This design was run with modified .lib files in place of the original ASAP7 PDK's. Gate delays, capacitances and power were changed (see the excerpt below), so these are not the results of the original ASAP7. The PDK's .lef, .gds and wire RC files are unchanged.

--- config.mk ---
export PLATFORM = asap7
export DESIGN_NAME = binary_ca_frame_reader
export DESIGN_NICKNAME = d
export VERILOG_FILES = /design/src/rtl/binary_ca_frame_reader.sv
export SDC_FILE = /design/constraint.sdc
export NUM_CORES = 1
export LEC_CHECK = 0
export BC_NLDM_LIB_FILES = /design/modified/asap7sc7p5t_AO_RVT_FF_nldm_211120.lib /design/modified/asap7sc7p5t_INVBUF_RVT_FF_nldm_220122.lib /design/modified/asap7sc7p5t_OA_RVT_FF_nldm_211120.lib /design/modified/asap7sc7p5t_SIMPLE_RVT_FF_nldm_211120.lib /design/modified/asap7sc7p5t_SEQ_RVT_FF_nldm_220123.lib
export BUFFER_PORTS_ARGS = -buffer_cell BUFx3_ASAP7_75t_R
export CELL_PAD_IN_SITES_DETAIL_PLACEMENT = 0
export CELL_PAD_IN_SITES_GLOBAL_PLACEMENT = 1
export CORE_MARGIN = 2
export CORE_UTILIZATION = 41
export CORNER = BC
export DETAILED_ROUTE_END_ITERATION = 8
export PLACE_DENSITY_LB_ADDON = 0.1
export SETUP_SLACK_MARGIN = 15.0
export SLEW_MARGIN = 20
export SYNTH_ARGS = -nofsm -noshare
export SYNTH_HDL_FRONTEND = slang
export SYNTH_SLANG_ARGS = --single-unit
--- constraint.sdc ---
# times in ps, capacitances in fF
create_clock -name clk -period 450 [get_ports clk]
set_input_delay 135 -clock clk [delete_from_list [all_inputs] [get_ports clk]]
set_output_delay 135 -clock clk [all_outputs]
set_load 2 [all_outputs]
--- src/rtl/binary_ca_frame_reader.sv ---
// binary_ca_frame_reader
//   Read-out end of the binary cellular automaton grid. A start request snapshots
//   the flat Width*Height state vector. The snapshot is then streamed one row per
//   beat over a valid/ready interface. The live-cell population of the frame is
//   reported when the frame ends. The CA core keeps running while a frame drains,
//   because only the snapshot is streamed.
//
// Ports
//   clk          in   clock, all state on posedge
//   rst          in   asynchronous active-low reset
//   start        in   frame request, level-sampled in IDLE only
//   state        in   CA grid, cell (l,c) = state[l*Width+c]
//   busy         out  high from the capture cycle until DONE completes
//   out_valid    out  beat valid
//   out_ready    in   sink accepts the beat when out_valid && out_ready
//   out_data     out  snapshot row out_row, bit c = column c
//   out_row      out  row index of the current beat
//   out_first    out  high with the row 0 beat
//   out_last     out  high with the row Height-1 beat
//   live_count   out  live cells in the last completed frame
//   count_valid  out  one-cycle pulse when live_count updates
module binary_ca_frame_reader #(
  parameter  int Width     = 8,
  parameter  int Height    = 8,
  localparam int RowBits   = (Height > 1) ? $clog2(Height) : 1,
  localparam int CountBits = $clog2(Width * Height + 1)
) (
  input  logic                      clk,
  input  logic                      rst,
  input  logic                      start,
  input  logic [Width*Height-1:0]   state,
  output logic                      busy,
  output logic                      out_valid,
  input  logic                      out_ready,
  output logic [Width-1:0]          out_data,
  output logic [RowBits-1:0]        out_row,
  output logic                      out_first,
  output logic                      out_last,
  output logic [CountBits-1:0]      live_count,
  output logic                      count_valid
);

  localparam logic [1:0] IDLE   = 2'd0;
  localparam logic [1:0] STREAM = 2'd1;
  localparam logic [1:0] DONE   = 2'd2;

  localparam logic [RowBits-1:0] LastRow = RowBits'(Height - 1);

  function automatic logic [CountBits-1:0] popcount(input logic [Width-1:0] v);
    logic [CountBits-1:0] n;
    n = '0;
    for (int i = 0; i < Width; i++) begin
      n = n + CountBits'(v[i]);
    end
    return n;
  endfunction

  logic [1:0]                     fsm_q, fsm_d;
  logic [Height-1:0][Width-1:0]   snap_q, snap_d;
  logic [RowBits-1:0]             row_q, row_d;
  logic [CountBits-1:0]           acc_q, acc_d;
  logic [CountBits-1:0]           live_q, live_d;

  logic [Width-1:0]               row_data;
  logic [CountBits-1:0]           row_pop;
  logic                           accept;

  assign row_data = snap_q[row_q];
  assign row_pop  = popcount(row_data);
  assign accept   = (fsm_q == STREAM) && out_ready;

  always_comb begin
    fsm_d  = fsm_q;
    snap_d = snap_q;
    row_d  = row_q;
    acc_d  = acc_q;
    live_d = live_q;
    case (fsm_q)
      IDLE: begin
        if (start) begin
          snap_d = state;
          row_d  = '0;
          acc_d  = '0;
          fsm_d  = STREAM;
        end
      end
      STREAM: begin
        if (accept) begin
          acc_d = acc_q + row_pop;
          if (row_q == LastRow) begin
            // Publish the count on the last beat's edge so that live_count is
            // already valid during the DONE cycle, alongside count_valid.
            live_d = acc_q + row_pop;
            fsm_d  = DONE;
          end else begin
            row_d = row_q + RowBits'(1);
          end
        end
      end
      DONE: begin
        fsm_d = IDLE;
      end
      default: begin
        fsm_d = IDLE;
      end
    endcase
  end

  always_ff @(posedge clk or negedge rst) begin
    if (!rst) begin
      fsm_q  <= IDLE;
      snap_q <= '0;
      row_q  <= '0;
      acc_q  <= '0;
      live_q <= '0;
    end else begin
      fsm_q  <= fsm_d;
      snap_q <= snap_d;
      row_q  <= row_d;
      acc_q  <= acc_d;
      live_q <= live_d;
    end
  end

  // Beat outputs decode directly from registered state. They therefore hold
  // steady while stalled, and they clear as soon as the asynchronous reset asserts.
  // Outside STREAM the outputs are forced to zero so the sink never sees stale rows.
  assign busy        = (fsm_q != IDLE);
  assign out_valid   = (fsm_q == STREAM);
  assign out_data    = out_valid ? row_data : '0;
  assign out_row     = out_valid ? row_q : '0;
  assign out_first   = out_valid && (row_q == '0);
  assign out_last    = out_valid && (row_q == LastRow);
  assign count_valid = (fsm_q == DONE);
  assign live_count  = live_q;

endmodule

--- asap7_excerpts/config.mk ---
# Excerpt of asap7/config.mk
# The design's config.mk overrides what is set with ?=.
export DONT_USE_CELLS          = *x1p*_ASAP7* *xp*_ASAP7*
export DONT_USE_CELLS          += SDF* ICG*
export PLACE_DENSITY ?= 0.60
export MIN_ROUTING_LAYER       ?= M2
export MIN_CLK_ROUTING_LAYER   ?= M4
export MAX_ROUTING_LAYER       ?= M7
--- asap7_excerpts/tech.lef ---
# Excerpt of asap7/lef/asap7_tech_1x_201209.lef
LAYER M2
  TYPE ROUTING ;
  DIRECTION HORIZONTAL ;
  WIDTH 0.018 ;
  PITCH 0.045 0.036 ;
END M2
LAYER M3
  TYPE ROUTING ;
  DIRECTION VERTICAL ;
  PITCH 0.036 ;
  WIDTH 0.018 ;
END M3
LAYER M4
  TYPE ROUTING ;
  DIRECTION HORIZONTAL ;
  PITCH 0.048 ;
  WIDTH 0.024 ;
END M4
LAYER M5
  TYPE ROUTING ;
  DIRECTION VERTICAL ;
  PITCH 0.048 ;
  WIDTH 0.024 ;
END M5
LAYER M6
  TYPE ROUTING ;
  DIRECTION HORIZONTAL ;
  PITCH 0.064 ;
  WIDTH 0.032 ;
END M6
LAYER M7
  TYPE ROUTING ;
  DIRECTION VERTICAL ;
  PITCH 0.064 ;
  WIDTH 0.032 ;
  TYPE ROUTING ;
  DIRECTION VERTICAL ;
END M7
# Excerpt of asap7/lef/asap7sc7p5t_28_R_1x_220121a.lef
SITE asap7sc7p5t
  CLASS CORE ;
  SIZE 0.054 BY 0.270 ;
END asap7sc7p5t
--- asap7_excerpts/setRC.tcl ---
# Excerpt of asap7/setRC.tcl
# kohm/um and fF/um, for estimates until the routed wires are extracted.
set_layer_rc -layer M2 -resistance 4.62311E-02 -capacitance 1.84542E-01
set_layer_rc -layer M3 -resistance 3.63251E-02 -capacitance 1.53955E-01
set_layer_rc -layer M4 -resistance 2.03083E-02 -capacitance 1.89434E-01
set_layer_rc -layer M5 -resistance 1.93005E-02 -capacitance 1.71593E-01
set_layer_rc -layer M6 -resistance 1.18619E-02 -capacitance 1.76146E-01
set_layer_rc -layer M7 -resistance 1.25311E-02 -capacitance 1.47030E-01
set_wire_rc -signal -resistance 3.23151E-02 -capacitance 1.73323E-01
set_wire_rc -clock -resistance 5.13971E-02 -capacitance 1.44549E-01
--- asap7_excerpts/modified/cells.lib ---
/* modified .lib (not the original values) */
/* An excerpt, not the whole library; the values are the modified ones that the flow read. Cells:
   for some kinds of gate, the type with the most total area after synthesis of the first run. Some
   cells of the worst setup path after synthesis of the first run are included. Delay tables are
   given for some arcs of that path, cut to the rows and columns near its slews and loads. Where
   several tables fit an arc's edges, the slowest sets its delay; tables that set no delay on this
   path are left out. The other tables are samples, cut to their first index points. Units and
   nominal conditions, the same in each file, are given once. Everything else is left out. */
/* /design/modified/asap7sc7p5t_AO_RVT_FF_nldm_211120.lib (modified) */
library (asap7sc7p5t_AO_RVT_FF_nldm_211120) {
  delay_model : table_lookup;
  capacitive_load_unit (1,ff);
  leakage_power_unit : "1pW";
  time_unit : "1ps";
  voltage_unit : "1V";
  nom_voltage : 0.77;
  lu_table_template (delay_template_7x7_x1) {
    variable_1 : input_net_transition;
    variable_2 : total_output_net_capacitance;
  }
  power_lut_template (power_template_7x7_x1) {
    variable_1 : input_transition_time;
    variable_2 : total_output_net_capacitance;
  }
  cell (AO21x1_ASAP7_75t_R) {
    area : 0.08748;
    leakage_power () {
      value : 140.246;
    }
    pin (Y) {
      direction : output;
      function : "(A1 * A2) + (B)";
      max_capacitance : 46.08;
      timing () {
        related_pin : "B";
        timing_sense : positive_unate;
        timing_type : combinational;
        when : "(!A1 * A2)";
        cell_fall (delay_template_7x7_x1) {
          index_1 ("5, 10");
          index_2 ("0.72, 1.44");
          values ( \
            "15.2856, 17.5123", \
            "16.4227, 18.6511" \
          );
        }
      }
      internal_power () {
        related_pin : "B";
        when : "(!A1 * !A2)";
        rise_power (power_template_7x7_x1) {
          index_1 ("5, 10");
          index_2 ("0.72, 1.44");
          values ( \
            "0.1283, 0.134336", \
            "0.122139, 0.127106" \
          );
        }
      }
    }
    pin (A1) {
      direction : input;
      capacitance : 0.595208;
    }
    pin (A2) {
      direction : input;
      capacitance : 0.608806;
    }
    pin (B) {
      direction : input;
      capacitance : 0.609084;
    }
  }
}
/* /design/modified/asap7sc7p5t_INVBUF_RVT_FF_nldm_220122.lib (modified) */
library (asap7sc7p5t_INVBUF_RVT_FF_nldm_211120) {
  lu_table_template (delay_template_7x7_x1) {
    variable_1 : input_net_transition;
    variable_2 : total_output_net_capacitance;
  }
  cell (BUFx2_ASAP7_75t_R) {
    area : 0.0729;
    leakage_power () {
      value : 88.7182;
    }
    pin (Y) {
      direction : output;
      function : "A";
      max_capacitance : 92.16;
      timing () {
        related_pin : "A";
        timing_sense : positive_unate;
        timing_type : combinational;
        cell_rise (delay_template_7x7_x1) {
          index_1 ("10, 20, 40");
          index_2 ("5.76, 11.52");
          values ( \
            "20.9934, 28.8295", \
            "23.7283, 31.5634", \
            "27.5636, 35.4734" \
          );
        }
      }
    }
    pin (A) {
      direction : input;
      capacitance : 0.623205;
    }
  }
  cell (INVx1_ASAP7_75t_R) {
    area : 0.04374;
    leakage_power () {
      value : 34.5732;
    }
    pin (Y) {
      direction : output;
      function : "!A";
      max_capacitance : 46.08;
      timing () {
        related_pin : "A";
        timing_sense : negative_unate;
        timing_type : combinational;
        cell_rise (delay_template_7x7_x1) {
          index_1 ("10, 20, 40");
          index_2 ("1.44, 2.88, 5.76");
          values ( \
            "8.94786, 12.84, 20.5916", \
            "11.7857, 16.3958, 24.1515", \
            "15.6939, 21.8695, 31.2208" \
          );
        }
      }
    }
    pin (A) {
      direction : input;
      capacitance : 1.00506;
    }
  }
}
/* /design/modified/asap7sc7p5t_OA_RVT_FF_nldm_211120.lib (modified) */
library (asap7sc7p5t_OA_RVT_FF_nldm_211120) {
  lu_table_template (delay_template_7x7_x1) {
    variable_1 : input_net_transition;
    variable_2 : total_output_net_capacitance;
  }
  cell (OA211x2_ASAP7_75t_R) {
    area : 0.11664;
    leakage_power () {
      value : 156.015;
    }
    pin (Y) {
      direction : output;
      function : "(A1 * B * C) + (A2 * B * C)";
      max_capacitance : 92.16;
      timing () {
        related_pin : "B";
        timing_sense : positive_unate;
        timing_type : combinational;
        when : "(A1 * A2 * C)";
        cell_fall (delay_template_7x7_x1) {
          index_1 ("5, 10, 20, 40");
          index_2 ("1.44, 2.88");
          values ( \
            "22.2467, 24.7513", \
            "23.6244, 26.1262", \
            "26.3455, 28.8509", \
            "32.4008, 34.878" \
          );
        }
      }
    }
    pin (A1) {
      direction : input;
      capacitance : 0.649399;
    }
    pin (A2) {
      direction : input;
      capacitance : 0.684503;
    }
    pin (B) {
      direction : input;
      capacitance : 0.52442;
    }
    pin (C) {
      direction : input;
      capacitance : 0.536713;
    }
  }
}
/* /design/modified/asap7sc7p5t_SIMPLE_RVT_FF_nldm_211120.lib (modified) */
library (asap7sc7p5t_SIMPLE_RVT_FF_nldm_250407) {
  lu_table_template (delay_template_7x7) {
    variable_1 : input_net_transition;
    variable_2 : total_output_net_capacitance;
  }
  power_lut_template (power_template_7x7) {
    variable_1 : input_transition_time;
    variable_2 : total_output_net_capacitance;
  }
  cell (AND2x2_ASAP7_75t_R) {
    area : 0.08748;
    cell_leakage_power : 127.031;
    leakage_power () {
      value : 127.031;
    }
    pin (Y) {
      direction : output;
      function : "(A * B)";
      max_capacitance : 92.16;
      timing () {
        related_pin : "A";
        timing_sense : positive_unate;
        timing_type : combinational;
        cell_rise (delay_template_7x7) {
          index_1 ("5, 10, 20");
          index_2 ("1.44, 2.88");
          values ( \
            "20.0839, 23.5229", \
            "21.4245, 24.8602", \
            "23.8169, 27.2708" \
          );
        }
      }
    }
    pin (A) {
      direction : input;
      capacitance : 0.605114;
    }
    pin (B) {
      direction : input;
      capacitance : 0.617402;
    }
  }
  cell (FAx1_ASAP7_75t_R) {
    area : 0.20412;
    cell_leakage_power : 164.336;
    leakage_power () {
      value : 164.336;
    }
    pin (CON) {
      direction : output;
      function : "(!A * !B) + (!A * !CI) + (!B * !CI)";
      max_capacitance : 46.08;
    }
    pin (SN) {
      direction : output;
      function : "(A * B * !CI) + (A * !B * CI) + (!A * B * CI) + (!A * !B * !CI)";
      max_capacitance : 46.08;
      timing () {
        related_pin : "CON";
        timing_sense : negative_unate;
        timing_type : combinational_rise;
        when : "(!A * !B * CI)";
        cell_rise (delay_template_7x7) {
          index_1 ("40, 80, 160");
          index_2 ("0.72, 1.44");
          values ( \
            "15.1529, 19.159", \
            "19.8676, 25.148", \
            "26.4635, 33.3796" \
          );
        }
      }
    }
    pin (A) {
      direction : input;
      capacitance : 2.39064;
    }
    pin (B) {
      direction : input;
      capacitance : 2.62312;
    }
    pin (CI) {
      direction : input;
      capacitance : 1.93201;
    }
  }
  cell (NAND2x1_ASAP7_75t_R) {
    area : 0.08748;
    cell_leakage_power : 73.753;
    leakage_power () {
      value : 73.753;
    }
    pin (Y) {
      direction : output;
      function : "(!A) + (!B)";
      max_capacitance : 46.08;
      timing () {
        related_pin : "B";
        timing_sense : negative_unate;
        timing_type : combinational;
        cell_fall (delay_template_7x7) {
          index_1 ("10, 20, 40");
          index_2 ("0.72, 1.44, 2.88, 5.76");
          values ( \
            "9.19761, 11.9093, 16.3783, 25.0341", \
            "11.1392, 14.7388, 20.4592, 29.5634", \
            "13.3405, 18.1713, 25.7379, 37.5455" \
          );
        }
      }
    }
    pin (A) {
      direction : input;
      capacitance : 1.08977;
    }
    pin (B) {
      direction : input;
      capacitance : 1.09136;
    }
  }
  cell (NOR2x1_ASAP7_75t_R) {
    area : 0.08748;
    cell_leakage_power : 50.4602;
    leakage_power () {
      value : 50.4602;
    }
    pin (Y) {
      direction : output;
      function : "(!A * !B)";
      max_capacitance : 46.08;
      timing () {
        related_pin : "A";
        timing_sense : negative_unate;
        timing_type : combinational;
        cell_rise (delay_template_7x7) {
          index_1 ("5, 10");
          index_2 ("0.72, 1.44, 2.88");
          values ( \
            "8.92376, 11.4083, 16.2677", \
            "10.5267, 13.0905, 17.9742" \
          );
        }
      }
      internal_power () {
        related_pin : "B";
        rise_power (power_template_7x7) {
          index_1 ("5, 10, 20");
          index_2 ("0.72, 1.44");
          values ( \
            "0.466222, 0.476996", \
            "0.454242, 0.463178", \
            "0.452126, 0.456659" \
          );
        }
      }
    }
    pin (A) {
      direction : input;
      capacitance : 1.07855;
    }
    pin (B) {
      direction : input;
      capacitance : 1.09315;
    }
  }
  cell (OR2x2_ASAP7_75t_R) {
    area : 0.08748;
    pin (Y) {
      direction : output;
      function : "(A) + (B)";
      max_capacitance : 92.16;
      timing () {
        related_pin : "B";
        timing_sense : positive_unate;
        timing_type : combinational;
        cell_rise (delay_template_7x7) {
          index_1 ("5, 10");
          index_2 ("1.44, 2.88");
          values ( \
            "13.5232, 15.8733", \
            "15.043, 17.3886" \
          );
        }
      }
    }
    pin (A) {
      direction : input;
      capacitance : 0.849696;
    }
    pin (B) {
      direction : input;
      capacitance : 0.846622;
    }
  }
  cell (OR3x1_ASAP7_75t_R) {
    area : 0.08748;
    cell_leakage_power : 144.157;
    leakage_power () {
      value : 144.157;
    }
    pin (Y) {
      direction : output;
      function : "(A) + (B) + (C)";
      max_capacitance : 46.08;
    }
    pin (A) {
      direction : input;
      capacitance : 0.967469;
    }
    pin (B) {
      direction : input;
      capacitance : 0.907517;
    }
    pin (C) {
      direction : input;
      capacitance : 0.956477;
    }
  }
  cell (TIEHIx1_ASAP7_75t_R) {
    area : 0.04374;
    cell_leakage_power : 0.830252;
    leakage_power () {
      value : 0.830252;
    }
    pin (H) {
      direction : output;
      function : "1";
    }
  }
  cell (XNOR2x2_ASAP7_75t_R) {
    area : 0.16038;
    cell_leakage_power : 179.063;
    leakage_power () {
      value : 179.063;
    }
    pin (Y) {
      direction : output;
      function : "(A * B) + (!A * !B)";
      max_capacitance : 92.16;
    }
    pin (A) {
      direction : input;
      capacitance : 1.17964;
    }
    pin (B) {
      direction : input;
      capacitance : 1.10563;
    }
  }
  cell (XOR2x2_ASAP7_75t_R) {
    area : 0.16038;
    pin (Y) {
      direction : output;
      function : "(A * !B) + (!A * B)";
      max_capacitance : 92.16;
      timing () {
        related_pin : "B";
        timing_sense : non_unate;
        timing_type : combinational;
        cell_rise (delay_template_7x7) {
          index_1 ("10, 20, 40");
          index_2 ("1.44, 2.88, 5.76");
          values ( \
            "33.0097, 36.4231, 42.233", \
            "36.858, 40.2684, 46.0812", \
            "42.6154, 46.0106, 51.8159" \
          );
        }
      }
    }
    pin (A) {
      direction : input;
      capacitance : 1.08545;
    }
    pin (B) {
      direction : input;
      capacitance : 1.1791;
    }
  }
}
/* /design/modified/asap7sc7p5t_SEQ_RVT_FF_nldm_220123.lib (modified) */
library (asap7sc7p5t_SEQ_RVT_FF_nldm_220123) {
  lu_table_template (delay_template_7x7) {
    variable_1 : input_net_transition;
    variable_2 : total_output_net_capacitance;
  }
  power_lut_template (passive_power_template_7x1) {
    variable_1 : input_transition_time;
  }
  cell (DFFASRHQNx1_ASAP7_75t_R) {
    area : 0.37908;
    leakage_power () {
      value : 314.607;
    }
    pin (QN) {
      direction : output;
      function : "IQN";
      max_capacitance : 46.08;
      timing () {
        related_pin : "CLK";
        timing_sense : non_unate;
        timing_type : rising_edge;
        cell_rise (delay_template_7x7) {
          index_1 ("5, 10");
          index_2 ("0.72, 1.44, 2.88");
          values ( \
            "49.1354, 53.8328, 61.5862", \
            "51.1505, 55.8613, 63.6184" \
          );
        }
      }
    }
    pin (CLK) {
      direction : input;
      capacitance : 0.518247;
      internal_power () {
        when : "(!D * !RESETN * !SETN * !QN)";
        rise_power (passive_power_template_7x1) {
          index_1 ("5, 10");
          values ( \
            "0.27429, 0.270321" \
          );
        }
      }
    }
    pin (D) {
      direction : input;
      capacitance : 0.642132;
    }
    pin (RESETN) {
      direction : input;
      capacitance : 0.826996;
    }
    pin (SETN) {
      direction : input;
      capacitance : 1.19939;
    }
    ff (IQN,IQNN) {
      clear : "!SETN";
      clocked_on : "CLK";
      next_state : "!D";
      preset : "!RESETN";
    }
  }
}
(results with the modified .lib)
* Word-level counts from Yosys, hierarchy flattened
Cells that the tools add are included.
Word-level totals: bits in registers 83, bits of input ports 68, output and inout bits 23, logic and storage cells 56
Cells by class: add/sub/neg operators 9, order comparisons 1, eq/ne operators 7, multiplexer cells 15, reduce and logical (&&, ||, !) cells 12
Operator list (count):
- 8-bit binary-select mux with 3-bit select | 1
- 8-bit two-way mux | 2
- 7-bit two-way mux | 2
- 7-bit one-hot mux with 2 select lines | 1
- 3-bit two-way mux | 4
- 3-bit AND reduction | 3
- 6-bit by 1-bit adder with 7-bit output | 1
- 7-bit by 1-bit adder with 7-bit output | 1
- 7-bit adder | 1
- 5-bit by 1-bit adder with 6-bit output | 1
- 2-bit two-way mux | 3
- 3-bit one-hot mux with 2 select lines | 1
- 4-bit by 1-bit adder with 5-bit output | 1
- 3-bit by 1-bit adder with 4-bit output | 1
- 3-bit by 4-bit less-than comparator with 1-bit output, second input constant | 1
- 2-bit by 1-bit inequality test with 1-bit output, second input constant | 2
- 2-bit inequality test, second input constant | 2
- 2-bit one-hot mux with 2 select lines | 1
- 4-bit AND reduction | 1
- 2-bit nonzero test | 2
- 2-bit by 1-bit adder with 3-bit output | 1
- 3-bit by 1-bit adder with 3-bit output, second input constant | 1
- 3-bit equality test, second input constant | 1
- 1-bit logical AND | 3
- other kinds (6) | 6

* Logic depth before layout (Yosys ltp)
Gate-level depths: netlist of the first run.
depth after elaboration 12, gate-level depth with buffers 20, depth with buffers taken out 18

* Least setup slack after synthesis of the first run
No wires, ideal clock.
path type reg2reg, start point reg row_q[1], end point reg live_q[4] (netlist: live_count[4]), setup time 20.7 ps, arrival 495.8 ps, data required time 429.3 ps, slack -66.5 ps, stages on the path, launching flop included 21, buffers on the path 2, period minus slack after synthesis 516.5 ps, path through DFFASRHQNx1 BUFx3 BUFx2 NAND2x1 OA211x2 AO21x1 OA21x2 FAx1 INVx1 FAx1 INVx1 FAx1 INVx1 FAx1 INVx1 FAx1 MAJx2 OR2x2 XOR2x2 NAND2x1 OAI22x1
On the way: longest elaborated chain between the ends 10, elaborated cells on any way between the ends 12, those cells by class add/sub (8); eq/ne (1); mux (2); reduce/logical (1)
RTL lines:
- start, declared | RTL line 60 | logic [RowBits-1:0] row_q, row_d;
- start signal, assigned | RTL line 119 | row_q <= row_d;
- 8-bit binary-select mux with 3-bit select | RTL line 68 | assign row_data = snap_q[row_q];
- 8-bit two-way mux (implied by the code) | RTL line 68
- 1-bit by 1-bit adder with 2-bit output | RTL line 53 | n = n + CountBits'(v[i]);
- 2-bit by 1-bit adder with 3-bit output | RTL line 53
- 3-bit by 1-bit adder with 4-bit output | RTL line 53
- 4-bit by 1-bit adder with 5-bit output | RTL line 53
- 5-bit by 1-bit adder with 6-bit output | RTL line 53
- 6-bit by 1-bit adder with 7-bit output | RTL line 53
- 7-bit by 1-bit adder with 7-bit output | RTL line 53
- 7-bit adder | RTL line 93 | live_d = acc_q + row_pop;
- end signal, assigned | RTL line 121 | live_q <= live_d;
- end, declared | RTL line 62 | logic [CountBits-1:0] live_q, live_d;
Parallel ways exist; a longest one is shown, timed or not. The select of a mux whose other input is x is not followed. A chain may end at the register's enable or synchronous reset.

* Worst setup path in the final report of the first run
start point reg row_q[0], end point reg acc_q[5]
On the way: longest elaborated chain between the ends 12
RTL lines:
- 8-bit binary-select mux with 3-bit select (*) | RTL line 68
- 8-bit two-way mux (implied by the code) (*) | RTL line 68
- 1-bit by 1-bit adder with 2-bit output | RTL line 53
- 2-bit by 1-bit adder with 3-bit output | RTL line 53
- 3-bit by 1-bit adder with 4-bit output | RTL line 53
- 4-bit by 1-bit adder with 5-bit output | RTL line 53
- 5-bit by 1-bit adder with 6-bit output | RTL line 53
- 6-bit by 1-bit adder with 7-bit output | RTL line 53
- 7-bit by 1-bit adder with 7-bit output (*) | RTL line 53
- 7-bit adder (*) | RTL line 89 | acc_d = acc_q + row_pop;
- 7-bit two-way mux (*) | RTL line 88 | if (accept) begin
- 7-bit one-hot mux with 2 select lines (*) | RTL line 78 | case (fsm_q)
- end signal, assigned | RTL line 114 | acc_q <= '0;
- end signal, assigned | RTL line 120 | acc_q <= acc_d;
- end, declared | RTL line 61 | logic [CountBits-1:0] acc_q, acc_d;
Every way passes the cells marked *; elsewhere a longest branch is shown, timed or not. The select of a mux whose other input is x is not followed.

* The excerpt's cells in the synthesized netlist of the first run
Cells by type:
- DFFASRHQNx1 | count 83, area 31.464 µm²
- AO21x1 | count 79, area 6.911 µm²
- NOR2x1 | count 69, area 6.036 µm²
- OA211x2 | count 24, area 2.799 µm²
- NAND2x1 | count 30, area 2.624 µm²
- INVx1 | count 47, area 2.056 µm²
- BUFx2 | count 20, area 1.458 µm²
- OR3x1 | count 15, area 1.312 µm²
- OR2x2 | count 13, area 1.137 µm²
- FAx1 | count 5, area 1.021 µm²
- AND2x2 | count 10, area 0.875 µm²
- XNOR2x2 | count 5, area 0.802 µm²
- XOR2x2 | count 2, area 0.321 µm²
- TIEHIx1 | count 1, area 0.044 µm²
- other types (15) | count 72, area 7.859 µm²
- total | count 475, area 66.718 µm²

* Worst setup path after synthesis of the first run, arc by arc
No wires, ideal clock.
Launch: path type reg2reg, clock arrival at the launching flip-flop 0.0 ps
Arc by arc:
- DFFASRHQNx1 | arc CLK to QN, edges rise to rise, slew at the input 0.0 ps, output load 0.75 fF, cell delay 47.3 ps, output arrival 47.3 ps
- BUFx3 | arc A to Y, edges rise to rise, slew at the input 18.1 ps, output load 8.17 fF, cell delay 22.3 ps, output arrival 69.6 ps
- BUFx2 | arc A to Y, edges rise to rise, slew at the input 19.7 ps, output load 9.38 fF, cell delay 28.6 ps, output arrival 98.2 ps
- NAND2x1 | arc B to Y, edges rise to fall, slew at the input 31.0 ps, output load 0.52 fF, cell delay 11.1 ps, output arrival 109.3 ps
- OA211x2 | arc B to Y, edges fall to fall, slew at the input 14.9 ps, output load 0.61 fF, cell delay 23.5 ps, output arrival 132.8 ps
- AO21x1 | arc B to Y, edges fall to fall, slew at the input 8.0 ps, output load 0.78 fF, cell delay 16.1 ps, output arrival 149.0 ps
- OA21x2 | arc A2 to Y, edges fall to fall, slew at the input 7.8 ps, output load 3.22 fF, cell delay 17.9 ps, output arrival 166.9 ps
- FAx1 | arc B to CON, edges fall to rise, slew at the input 11.0 ps, output load 1.44 fF, cell delay 18.7 ps, output arrival 185.6 ps
- FAx1 | arc CON to SN, edges rise to fall, slew at the input 30.0 ps, output load 1.01 fF, cell delay 12.6 ps, output arrival 198.1 ps
- INVx1 | arc A to Y, edges fall to rise, slew at the input 22.7 ps, output load 2.39 fF, cell delay 15.5 ps, output arrival 213.6 ps
- FAx1 | arc A to SN, edges rise to fall, slew at the input 19.9 ps, output load 1.01 fF, cell delay 31.1 ps, output arrival 244.7 ps
- INVx1 | arc A to Y, edges fall to rise, slew at the input 22.3 ps, output load 2.39 fF, cell delay 15.4 ps, output arrival 260.1 ps
- FAx1 | arc A to CON, edges rise to fall, slew at the input 19.8 ps, output load 4.85 fF, cell delay 28.5 ps, output arrival 288.6 ps
- FAx1 | arc CON to SN, edges fall to rise, slew at the input 49.0 ps, output load 1.01 fF, cell delay 17.9 ps, output arrival 306.5 ps
- INVx1 | arc A to Y, edges rise to fall, slew at the input 28.3 ps, output load 2.39 fF, cell delay 14.8 ps, output arrival 321.3 ps
- FAx1 | arc A to CON, edges fall to rise, slew at the input 18.4 ps, output load 4.10 fF, cell delay 31.9 ps, output arrival 353.2 ps
- INVx1 | arc A to Y, edges rise to fall, slew at the input 56.2 ps, output load 1.93 fF, cell delay 17.0 ps, output arrival 370.2 ps
- FAx1 | arc CI to CON, edges fall to rise, slew at the input 21.6 ps, output load 2.56 fF, cell delay 25.7 ps, output arrival 395.9 ps
- MAJx2 | arc B to Y, edges rise to rise, slew at the input 41.5 ps, output load 0.85 fF, cell delay 23.7 ps, output arrival 419.6 ps
- OR2x2 | arc B to Y, edges rise to rise, slew at the input 7.2 ps, output load 2.11 fF, cell delay 15.3 ps, output arrival 434.9 ps
- XOR2x2 | arc B to Y, edges rise to rise, slew at the input 10.9 ps, output load 1.09 fF, cell delay 32.5 ps, output arrival 467.5 ps
- NAND2x1 | arc B to Y, edges rise to fall, slew at the input 11.2 ps, output load 3.26 fF, cell delay 18.0 ps, output arrival 485.5 ps
- OAI22x1 | arc A2 to Y, edges fall to rise, slew at the input 27.0 ps, output load 0.64 fF, cell delay 10.4 ps, output arrival 495.8 ps
At the end point: arrival 495.8 ps, data required time 429.3 ps, slack -66.5 ps

(results with the modified .lib)
==> flow_metrics.py, run 1 <==
metrics = {
    "floorplanning": {
        "row_count": 46,
        "design.core.area_um2": 158,
        "fp.dieH_um": 16.8,
        "die_w_um": 16.8,
        "io_pins": 91,
        "start_util": 0.423,
        "dieArea_um2": 281,
    },
    "logic_synthesis": {
        "yosys-top-cells-area": "DFFASRHQNx1 47%, AO21x1 10%, NOR2x1 9.0%, OA211x2 4.2%, NAND2x1 3.9%",
        "synthTopCellsByCount": "83 x DFFASRHQNx1, 79 x AO21x1, 69 x NOR2x1, 47 x INVx1, 30 x NAND2x1",
        "synth-simple-area-share": 0.197,
        "netlist.area_leader.share": 0.472,
        "ys_seq_area_frac": 0.472,
        "synth_compound_area_frac": 0.209,
        "ys_ff_latch": 83,
        "synth_comb_area_leader": "compound AO/OA/AOI/OAI gates",
        "synth_most_common_cell": "DFFASRHQNx1",
        "synth-xor-area-share": 0.0221,
        "synth_flop_cell": "DFFASRHQNx1",
        "ys.warnings.count": 1,
        "netlist_area_um2": 66.7,
        "synth_area_per_cell_um2": 0.140,
        "synth_cell_type_count": 29,
        "synthAdderAreaFrac": 0.0232,
        "netlist_instances": 475,
        "async_flop_share": 1.00,
        "yosysTopAreaCell": "DFFASRHQNx1",
    },
    "sta": {
        "max_freq_mhz": 2040,
        "period_minus_slack_ps": 491,
        "fin_crit_sh": 1.09,
        "setup_viol": 11,
        "slew_viol_final": 0,
        "tightestPinTransition_ps": 264,
        "skew_ps": 3.08,
        "setup_ws_ps": -40.9,
        "hold_violations": 0,
        "setup_tns_ps": -357,
        "rsz0062_at_grt": "true",
        "max-slew-margin-rel": 0.175,
    },
    "grt": {
        "track_usage": 0.0663,
        "grt_pass1_vias": 4450,
        "grt_start_max_net_pins": 84,
        "grt_overflow_total": 0,
        "grt_pass1_wl_um": 2370,
    },
    "detailed_routing": {
        "wl_m4_um": 130,
        "viasPerCell": 6.19,
        "drc": 0,
        "first_iter_violations": 136,
        "top_layer": "M5",
        "ant_nets": 0,
        "vias": 4738,
        "wl_m3_um": 678,
        "wl_m2_um": 625,
        "routed_wl_um": 1510,
        "routedWlPerCell_um": 1.97,
        "first_pass_iters": 4,
    },
    "clock_tree": {
        "htree_levels": 3,
        "cts.sinks": 83,
        "cts.path.max_buffers": 2,
        "clockRootBuffer": "BUFx4",
        "tritoncts": "built",
        "cts_buffers": 9,
        "clock_latency_ps": 50,
        "clkTransAtPathRegs_ps": 20,
    },
    "critical_path": {
        "crit_fanout": 6,
        "cp_slowest_stage_delay_ps": 68,
        "worstSetupEndpoint": "acc_q[5]",
        "crit_chain": "BUFx6f -> NAND2x1 -> OA211x2 -> OR3x1 -> OA21x2 -> FAx1 -> INVx1 -> FAx1 -> INVx1 -> FAx1 -> INVx1 -> FAx1 -> BUFx3 -> AND3x1 -> OR3x1 -> OA21x2 -> AOI211x1 -> BUFx3 -> OAI21x1 -> AO21x1",
        "worstReg2RegEnd": "acc_q[5]",
        "crit_path_start": "row_q[0]",
        "reg2regPathDepth": 20,
        "r2r_setup_slack_ps": -41,
        "path_class": "reg -> reg",
        "required_ps": 483,
        "worstPathArrival_ps": 524,
        "r2r-start": "row_q[0]",
        "end_kind": "register",
        "cpMostUsedCell": "FAx1",
        "slowest_stage": "DFFASRHQNx1",
        "crit_path_start_kind": "register",
    },
    "run_status": {
        "status": "complete, but fails checks",
        "violations": "setup timing",
    },
    "layout": {
        "drive_above_1_share": 0.359,
        "nets": 742,
        "diodes": 0,
        "syn2layout_area_growth_pct": 27.5,
        "stdcell_area_um2": 85.1,
        "nFillCells": 862,
    },
    "place": {
        "dp_hpwl_um": 1140,
        "gp_congestion": 0.546,
        "place_area_um2": 81.8,
        "io_buffers": 90,
    },
    "job": {
        "cap_violations": 0,
    },
    "worst_hold_path": {
        "worstHoldPathType": "reg -> reg",
    },
}
-- cell usage in the layout (no fill, tap or decap), types with 4 or more instances in the layout --
master / synthesis / final
INVx2: 2 / 5
OA21x2: 17 / 17
OAI21x1: 13 / 13
INVx1: 47 / 44
BUFx3: 12 / 130
NOR2x1: 69 / 69
AND3x1: 7 / 6
TIEHIx1: 1 / 83
OA211x2: 24 / 24
MAJx2: 4 / 4
BUFx12: 0 / 4
FAx1: 5 / 5
OR2x2: 13 / 13
AO21x1: 79 / 79
OR3x1: 15 / 15
DFFASRHQNx1: 83 / 83
NAND2x2: 0 / 5
BUFx4: 0 / 9
NAND2x1: 30 / 25
AND2x2: 10 / 10
XNOR2x2: 5 / 5
-- stage by stage --
stage          utilization  setup WS [ps]  instances  hold slack (ps)
6_report             0.540          -40.9        766             52.1
5_1_grt              0.540          -59.1        766             53.7
2_1_floorplan            -          -53.4        557             48.8
3_5_place_dp         0.519          -44.8        743             51.7
3_3_place_gp         0.519          -35.9        743             50.5
4_1_cts              0.538          -46.8        763             52.4
-- cell families after synthesis --
kind of cell | after synthesis
AOI/OAI and AO/OA | 140
xor gates and xnor gates | 9
adders and majority gates | 9
buffers and inverters | 84
DFF | 83
other | 1
and+or+nand+nor | 149
-- cell type report --
cell class | count | area (um^2) | share of cell area
Sequential cell | 83 | 31.5 | 0.370
Multi-Input combinational cell | 307 | 30.5 | 0.358
Timing Repair Buffer | 136 | 12.1 | 0.142
Tie cell | 83 | 3.63 | 0.0427
Tap cell | 92 | 2.68 | 0.0315
Clock buffer | 16 | 2.52 | 0.0296
Inverter | 49 | 2.22 | 0.0260
-- critical path: cells and delay by family (launching register included) --
family / cells / cell delay [ps]
compound gates: 6 / 99
fa+ha+maj: 4 / 126
buf+inv: 6 / 108
flops: 1 / 68
simple gates: 4 / 71
-- per-layer routing --
layer,vias to the layer above,GRT usage
M1,1836,-
M2,2587,0.154
M3,251,0.120
M4,64,0.0230
M5,0,0.0295
M6,0,0
M7,-,0
-- state kept, by name, indices dropped and copies added, names as in the netlist --
register,cells
row_q,3
acc_q,7
fsm_q,2
live_count,7
snap_q,64
-- worst min-delay path by stage --
| stage | startpoint | end | cells past startpoint |
|---|---|---|---|
| CTS | live_count[4] | live_count[4] | 1 |
| detailed placement | live_count[2] | live_count[2] | 1 |
| global placement | acc_q[0] | acc_q[0] | 1 |
| floorplan | acc_q[0] | acc_q[0] | 1 |
| global route | live_count[4] | live_count[4] | 1 |
| finish | live_count[4] | live_count[4] | 1 |
-- what timing repair did --
item / in CTS / in global routing
cloned: 1 / 1
setup endpoints to repair: 12 / 22
setup buffers: 3 / 2
pin swaps: 6 / 2
gates resized for setup: 2 / 5
hold buffers: 0 / 0
Power of run 1 is left out: the tool's default activity adds up to more than one toggle a clock period on the data nets, which glitch-free logic cannot reach.
==> inputs of run 2 (changes only) <==
--- a/config.mk
+++ b/config.mk
@@ -6,11 +6,11 @@
 export NUM_CORES = 1
 export LEC_CHECK = 0
 export BC_NLDM_LIB_FILES = /design/modified/asap7sc7p5t_AO_RVT_FF_nldm_211120.lib /design/modified/asap7sc7p5t_INVBUF_RVT_FF_nldm_220122.lib /design/modified/asap7sc7p5t_OA_RVT_FF_nldm_211120.lib /design/modified/asap7sc7p5t_SIMPLE_RVT_FF_nldm_211120.lib /design/modified/asap7sc7p5t_SEQ_RVT_FF_nldm_220123.lib
-export BUFFER_PORTS_ARGS = -buffer_cell BUFx3_ASAP7_75t_R
+export BUFFER_PORTS_ARGS = -buffer_cell BUFx2_ASAP7_75t_R
 export CELL_PAD_IN_SITES_DETAIL_PLACEMENT = 0
 export CELL_PAD_IN_SITES_GLOBAL_PLACEMENT = 1
 export CORE_MARGIN = 2
-export CORE_UTILIZATION = 41
+export CORE_UTILIZATION = 45
 export CORNER = BC
 export DETAILED_ROUTE_END_ITERATION = 8
 export PLACE_DENSITY_LB_ADDON = 0.1
==> constraint.sdc (replaced) <==
# times in ps, capacitances in fF
create_clock -name clk -period 484 [get_ports clk]
set_input_delay 145.2 -clock clk [delete_from_list [all_inputs] [get_ports clk]]
set_output_delay 145.2 -clock clk [all_outputs]
set_load 2 [all_outputs]
(results with the modified .lib)
==> flow_metrics.py, run 2 (same netlist as run 1, synthesis figures left out) <==
metrics = {
    "critical_path": {
        "path_class": "reg -> reg",
        "worstReg2RegEnd": "acc_q[5]",
        "end_kind": "register",
        "reg2regPathDepth": 20,
        "crit_fanout": 11,
        "r2r-start": "row_q[0]",
        "worstPathArrival_ps": 527,
        "crit_path_start_kind": "register",
        "r2r_setup_slack_ps": -11,
        "required_ps": 516,
    },
    "place": {
        "place_area_um2": 80.3,
        "placed_cells": 737,
        "gp_congestion": 0.557,
        "io_buffers": 90,
        "dp_hpwl_um": 1130,
    },
    "worst_hold_path": {
        "hold_start": "live_count[4]",
        "worstHoldPathType": "reg -> reg",
        "holdPathStages": 1,
        "min_to": "live_count[4]",
    },
    "clock_tree": {
        "clock_latency_ps": 50,
        "tritoncts": "built",
        "cts.path.max_buffers": 2,
        "clockRootBuffer": "BUFx4",
        "htree_levels": 3,
        "cts_buffers": 9,
        "clkTransAtPathRegs_ps": 19,
        "cts.sinks": 83,
    },
    "sta": {
        "skew_ps": 3.47,
        "setup_viol": 10,
        "slew_viol_final": 0,
        "fin_crit_sh": 1.02,
        "period_minus_slack_ps": 495,
        "hold_violations": 0,
        "setup_tns_ps": -50.0,
        "whs_ps": 51.9,
        "setup_ws_ps": -11.4,
        "tightestPinTransition_ps": 199,
        "max-slew-margin-rel": 0.377,
        "rsz0062_at_grt": "true",
        "max_freq_mhz": 2020,
    },
    "detailed_routing": {
        "first_pass_iters": 4,
        "routedWlPerCell_um": 1.92,
        "ant_nets": 0,
        "vias": 4659,
        "viasPerCell": 6.15,
        "drc": 0,
        "first_iter_violations": 133,
        "routed_wl_um": 1450,
    },
    "floorplanning": {
        "dieArea_um2": 262,
        "start_util": 0.464,
        "io_pins": 91,
        "fp.dieH_um": 16.2,
        "design.core.area_um2": 144,
        "row_count": 44,
        "die_w_um": 16.2,
    },
    "layout": {
        "nets": 738,
        "layout_common_cells": "91 x BUFx2, 83 x DFFASRHQNx1, 83 x TIEHIx1, 79 x AO21x1, 69 x NOR2x1",
        "stdcell_area_um2": 82.7,
        "seq_area_um2": 31.5,
        "largest_register": "snap_q",
        "diodes": 0,
        "fin_cells": 758,
        "nFillCells": 794,
        "final_common_cell": "BUFx2",
        "largest_reg_flops": 64,
        "syn2layout_area_growth_pct": 24.0,
        "multi_input_area_um2": 30.5,
        "drive_above_1_share": 0.352,
    },
    "grt": {
        "grt_start_max_net_pins": 72,
        "track_usage": 0.0685,
        "grt_pass1_vias": 4412,
        "grt_overflow_total": 0,
        "grt_pass1_wl_um": 2290,
    },
    "run_status": {
        "violations": "setup timing",
        "status": "complete, but fails checks",
    },
    "job": {
        "cap_violations": 0,
    },
}
==> run 2: cell count changes in the layout (fill, tap and decap cells not counted), sizes merged <==
| cell | change |
|---|---|
| BUF | -6 |
| INV | +2 |
==> run 2: critical path, stage by stage, from the launching register on <==
cell	delay, ps
DFFASRHQNx1	64
BUFx6f	23
NAND2x2	9
OA211x2	24
OR3x1	21
OA21x2	15
FAx1	37
INVx1	17
FAx1	33
INVx1	15
FAx1	38
INVx1	14
FAx1	22
BUFx3	20
MAJx2	16
AND3x1	25
OA21x2	16
AOI211x1	23
BUFx3	22
OAI21x1	7
AO21x1	15
==> run 2: stage by stage <==
stage	utilization	setup WS, ps
6_report	0.575	-11.4
3_3_place_gp	0.559	-7.21
4_1_cts	0.574	-9.23
2_1_floorplan	-	-19.4
3_5_place_dp	0.559	-20.1
5_1_grt	0.575	-31.0
==> run 2: worst max-delay path by stage <==
stage,from,slack (ps),cells past startpoint,to
floorplan,row_q[0],-19,19,live_count[2]
global placement,row_q[1],-7,19,live_count[5]
detailed placement,row_q[0],-20,19,acc_q[5]
CTS,row_q[0],-9,20,acc_q[5]
global route,row_q[1],-31,20,acc_q[5]
finish,row_q[0],-11,20,acc_q[5]
==> run 2: layout make-up <==
class / count / area share
clock buffers: 14 / 0.0219
clock inverters: 2 / 0.00159
inverters: 49 / 0.0264
multi-input cells: 307 / 0.369
flip-flops and latches: 83 / 0.380
well taps: 88 / 0.0310
tie cells: 83 / 0.0439
repair buffers: 132 / 0.126
==> run 2: metal layers <==
metal  vias to the layer above  global-route usage  wire length [um]
M1                        1827                   -                 -
M2                        2508               0.158               593
M3                         270               0.123               639
M4                          54              0.0270               148
M5                           0              0.0297                73
M6                           0                   0                 0
M7                           -                   0                 0
==> run 2: what timing repair did <==
| item | CTS | global route |
|---|---|---|
| hold endpoints to repair | 0 | 0 |
| hold buffers | 0 | 0 |
| setup endpoints to repair | 12 | 12 |
| pin swaps | 2 | 3 |
| setup buffers | 3 | 2 |
| gates resized for setup | 0 | 1 |
Power of run 2 is left out for the same reason.
==> inputs of run 3 (changes only) <==
==> constraint.sdc (replaced) <==
# times in ps, capacitances in fF
create_clock -name clk -period 640 [get_ports clk]
set_input_delay 192 -clock clk [delete_from_list [all_inputs] [get_ports clk]]
set_output_delay 192 -clock clk [all_outputs]
set_load 2 [all_outputs]
(results with the modified .lib)
==> flow_metrics.py, run 3 (same netlist as run 1, synthesis figures left out) <==
metrics = {
    "run_status": {
        "status": "finished clean",
    },
    "clock_tree": {
        "cts_buffers": 9,
        "post-cts-setup-buffers": 0,
        "htree_levels": 3,
        "clkTransAtPathRegs_ps": 19,
        "clockRootBuffer": "BUFx4",
        "clock_latency_ps": 50,
        "cts.path.max_buffers": 2,
        "cts_hold_buf": 0,
        "tritoncts": "built",
        "cts_resized": 0,
        "cts.sinks": 83,
    },
    "place": {
        "dp_hpwl_um": 1120,
        "gp_congestion": 0.537,
        "io_buffers": 90,
    },
    "layout": {
        "final_common_cell": "BUFx2",
        "nets": 705,
        "largest_register": "snap_q",
        "nFillCells": 834,
        "drive_above_1_share": 0.309,
        "syn2layout_area_growth_pct": 19.2,
        "largest_reg_flops": 64,
        "diodes": 0,
        "layout_common_cells": "91 x BUFx2, 83 x DFFASRHQNx1, 83 x TIEHIx1, 79 x AO21x1, 69 x NOR2x1",
    },
    "detailed_routing": {
        "first_iter_violations": 181,
        "ant_nets": 0,
        "routed_wl_um": 1460,
        "routedWlPerCell_um": 2.01,
        "drc": 0,
        "viasPerCell": 6.34,
        "first_pass_iters": 4,
        "vias": 4594,
    },
    "floorplanning": {
        "fp.dieH_um": 16.2,
        "design.core.area_um2": 144,
        "row_count": 44,
        "start_util": 0.464,
        "die_w_um": 16.2,
        "io_pins": 91,
        "dieArea_um2": 262,
    },
    "sta": {
        "period_minus_slack_ps": 591,
        "tightestPinTransition_ps": 215,
        "whs_ps": 50.1,
        "skew_ps": 3.79,
        "hold_violations": 0,
        "max_freq_mhz": 1690,
        "max-slew-margin-rel": 0.328,
        "setup_viol": 0,
        "rsz0062_at_grt": "false",
        "setup_tns_ps": 0,
        "slew_viol_final": 0,
        "fin_crit_sh": 0.923,
    },
    "critical_path": {
        "required_ps": 672,
        "worstPathArrival_ps": 622,
        "cpMostUsedCell": "FAx1",
        "crit_fanout": 44,
        "crit_path_start_kind": "register",
        "end_kind": "register",
        "slowest_stage": "FAx1",
        "path_class": "reg -> reg",
        "reg2regPathDepth": 19,
        "crit_chain": "BUFx6f -> NAND2x1 -> OA211x2 -> OR3x1 -> OA21x2 -> FAx1 -> INVx1 -> FAx1 -> INVx1 -> FAx1 -> INVx1 -> FAx1 -> INVx1 -> FAx1 -> MAJx2 -> OR2x2 -> XOR2x2 -> NAND2x1 -> OAI22x1",
        "cp_slowest_stage_delay_ps": 66,
    },
    "grt": {
        "track_usage": 0.0686,
        "grt_overflow_total": 0,
        "grt-busiest-layer": "M2",
        "grt_pass1_wl_um": 2310,
        "grt_pass1_vias": 4366,
        "m4_usage": 0.0250,
        "grt_start_max_net_pins": 69,
        "grtUsagem3": 0.125,
        "use_m2": 0.160,
    },
    "worst_hold_path": {
        "worstHoldPathType": "reg -> reg",
        "holdPathStages": 1,
    },
    "job": {
        "cap_violations": 0,
    },
}
==> run 3: worst max-delay path, delay by kind of cell, from the launching register on <==
family / cells / cell delay, ps
buf+inv: 5 / 92
flops: 1 / 65
fa+ha+maj: 6 / 241
xor+xnor: 1 / 33
compound gates: 3 / 47
simple gates: 4 / 73
==> run 3: worst paths after layout <==
| check | start | to | slack, ps |
|---|---|---|---|
| worst max-delay path | row_q[0] | live_count[4] | 49 |
| min in group asynchronous | rst | snap_q[42] | 146 |
| worst min register to register | acc_q[0] | acc_q[0] | 50 |
| max in group asynchronous | rst | snap_q[16] | 391 |
| worst max register to register | row_q[0] | live_count[4] | 49 |
| worst min-delay path | acc_q[0] | acc_q[0] | 50 |
==> run 3: per-layer routing <==
layer | vias to the layer above | wire [um]
M1 | 1763 | -
M3 | 234 | 651
M4 | 54 | 122
M2 | 2543 | 611
M5 | 0 | 71
M6 | 0 | 0
M7 | - | 0
==> run 3: final cells by class <==
class                   instances  area (um^2)  share of cell area
inverters                      49         2.17              0.0273
flip-flops and latches         83         31.5               0.396
multi-input cells             307         30.2               0.380
well taps                      88         2.57              0.0323
tie cells                      83         3.63              0.0457
clock inverters                 2        0.131             0.00165
repair buffers                 99         7.52              0.0946
clock buffers                  14         1.81              0.0227
==> run 3: through the flow <==
step	setup WS, ps	util	instances	instance area, um^2
2_1_floorplan	124	-	557	70.3
5_1_grt	29.9	0.553	725	79.5
4_1_cts	31.6	0.552	723	79.3
6_report	49.5	0.553	725	79.5
3_3_place_gp	49.4	0.539	707	77.4
3_5_place_dp	35.7	0.539	707	77.4
Power of run 3 is left out for the same reason.
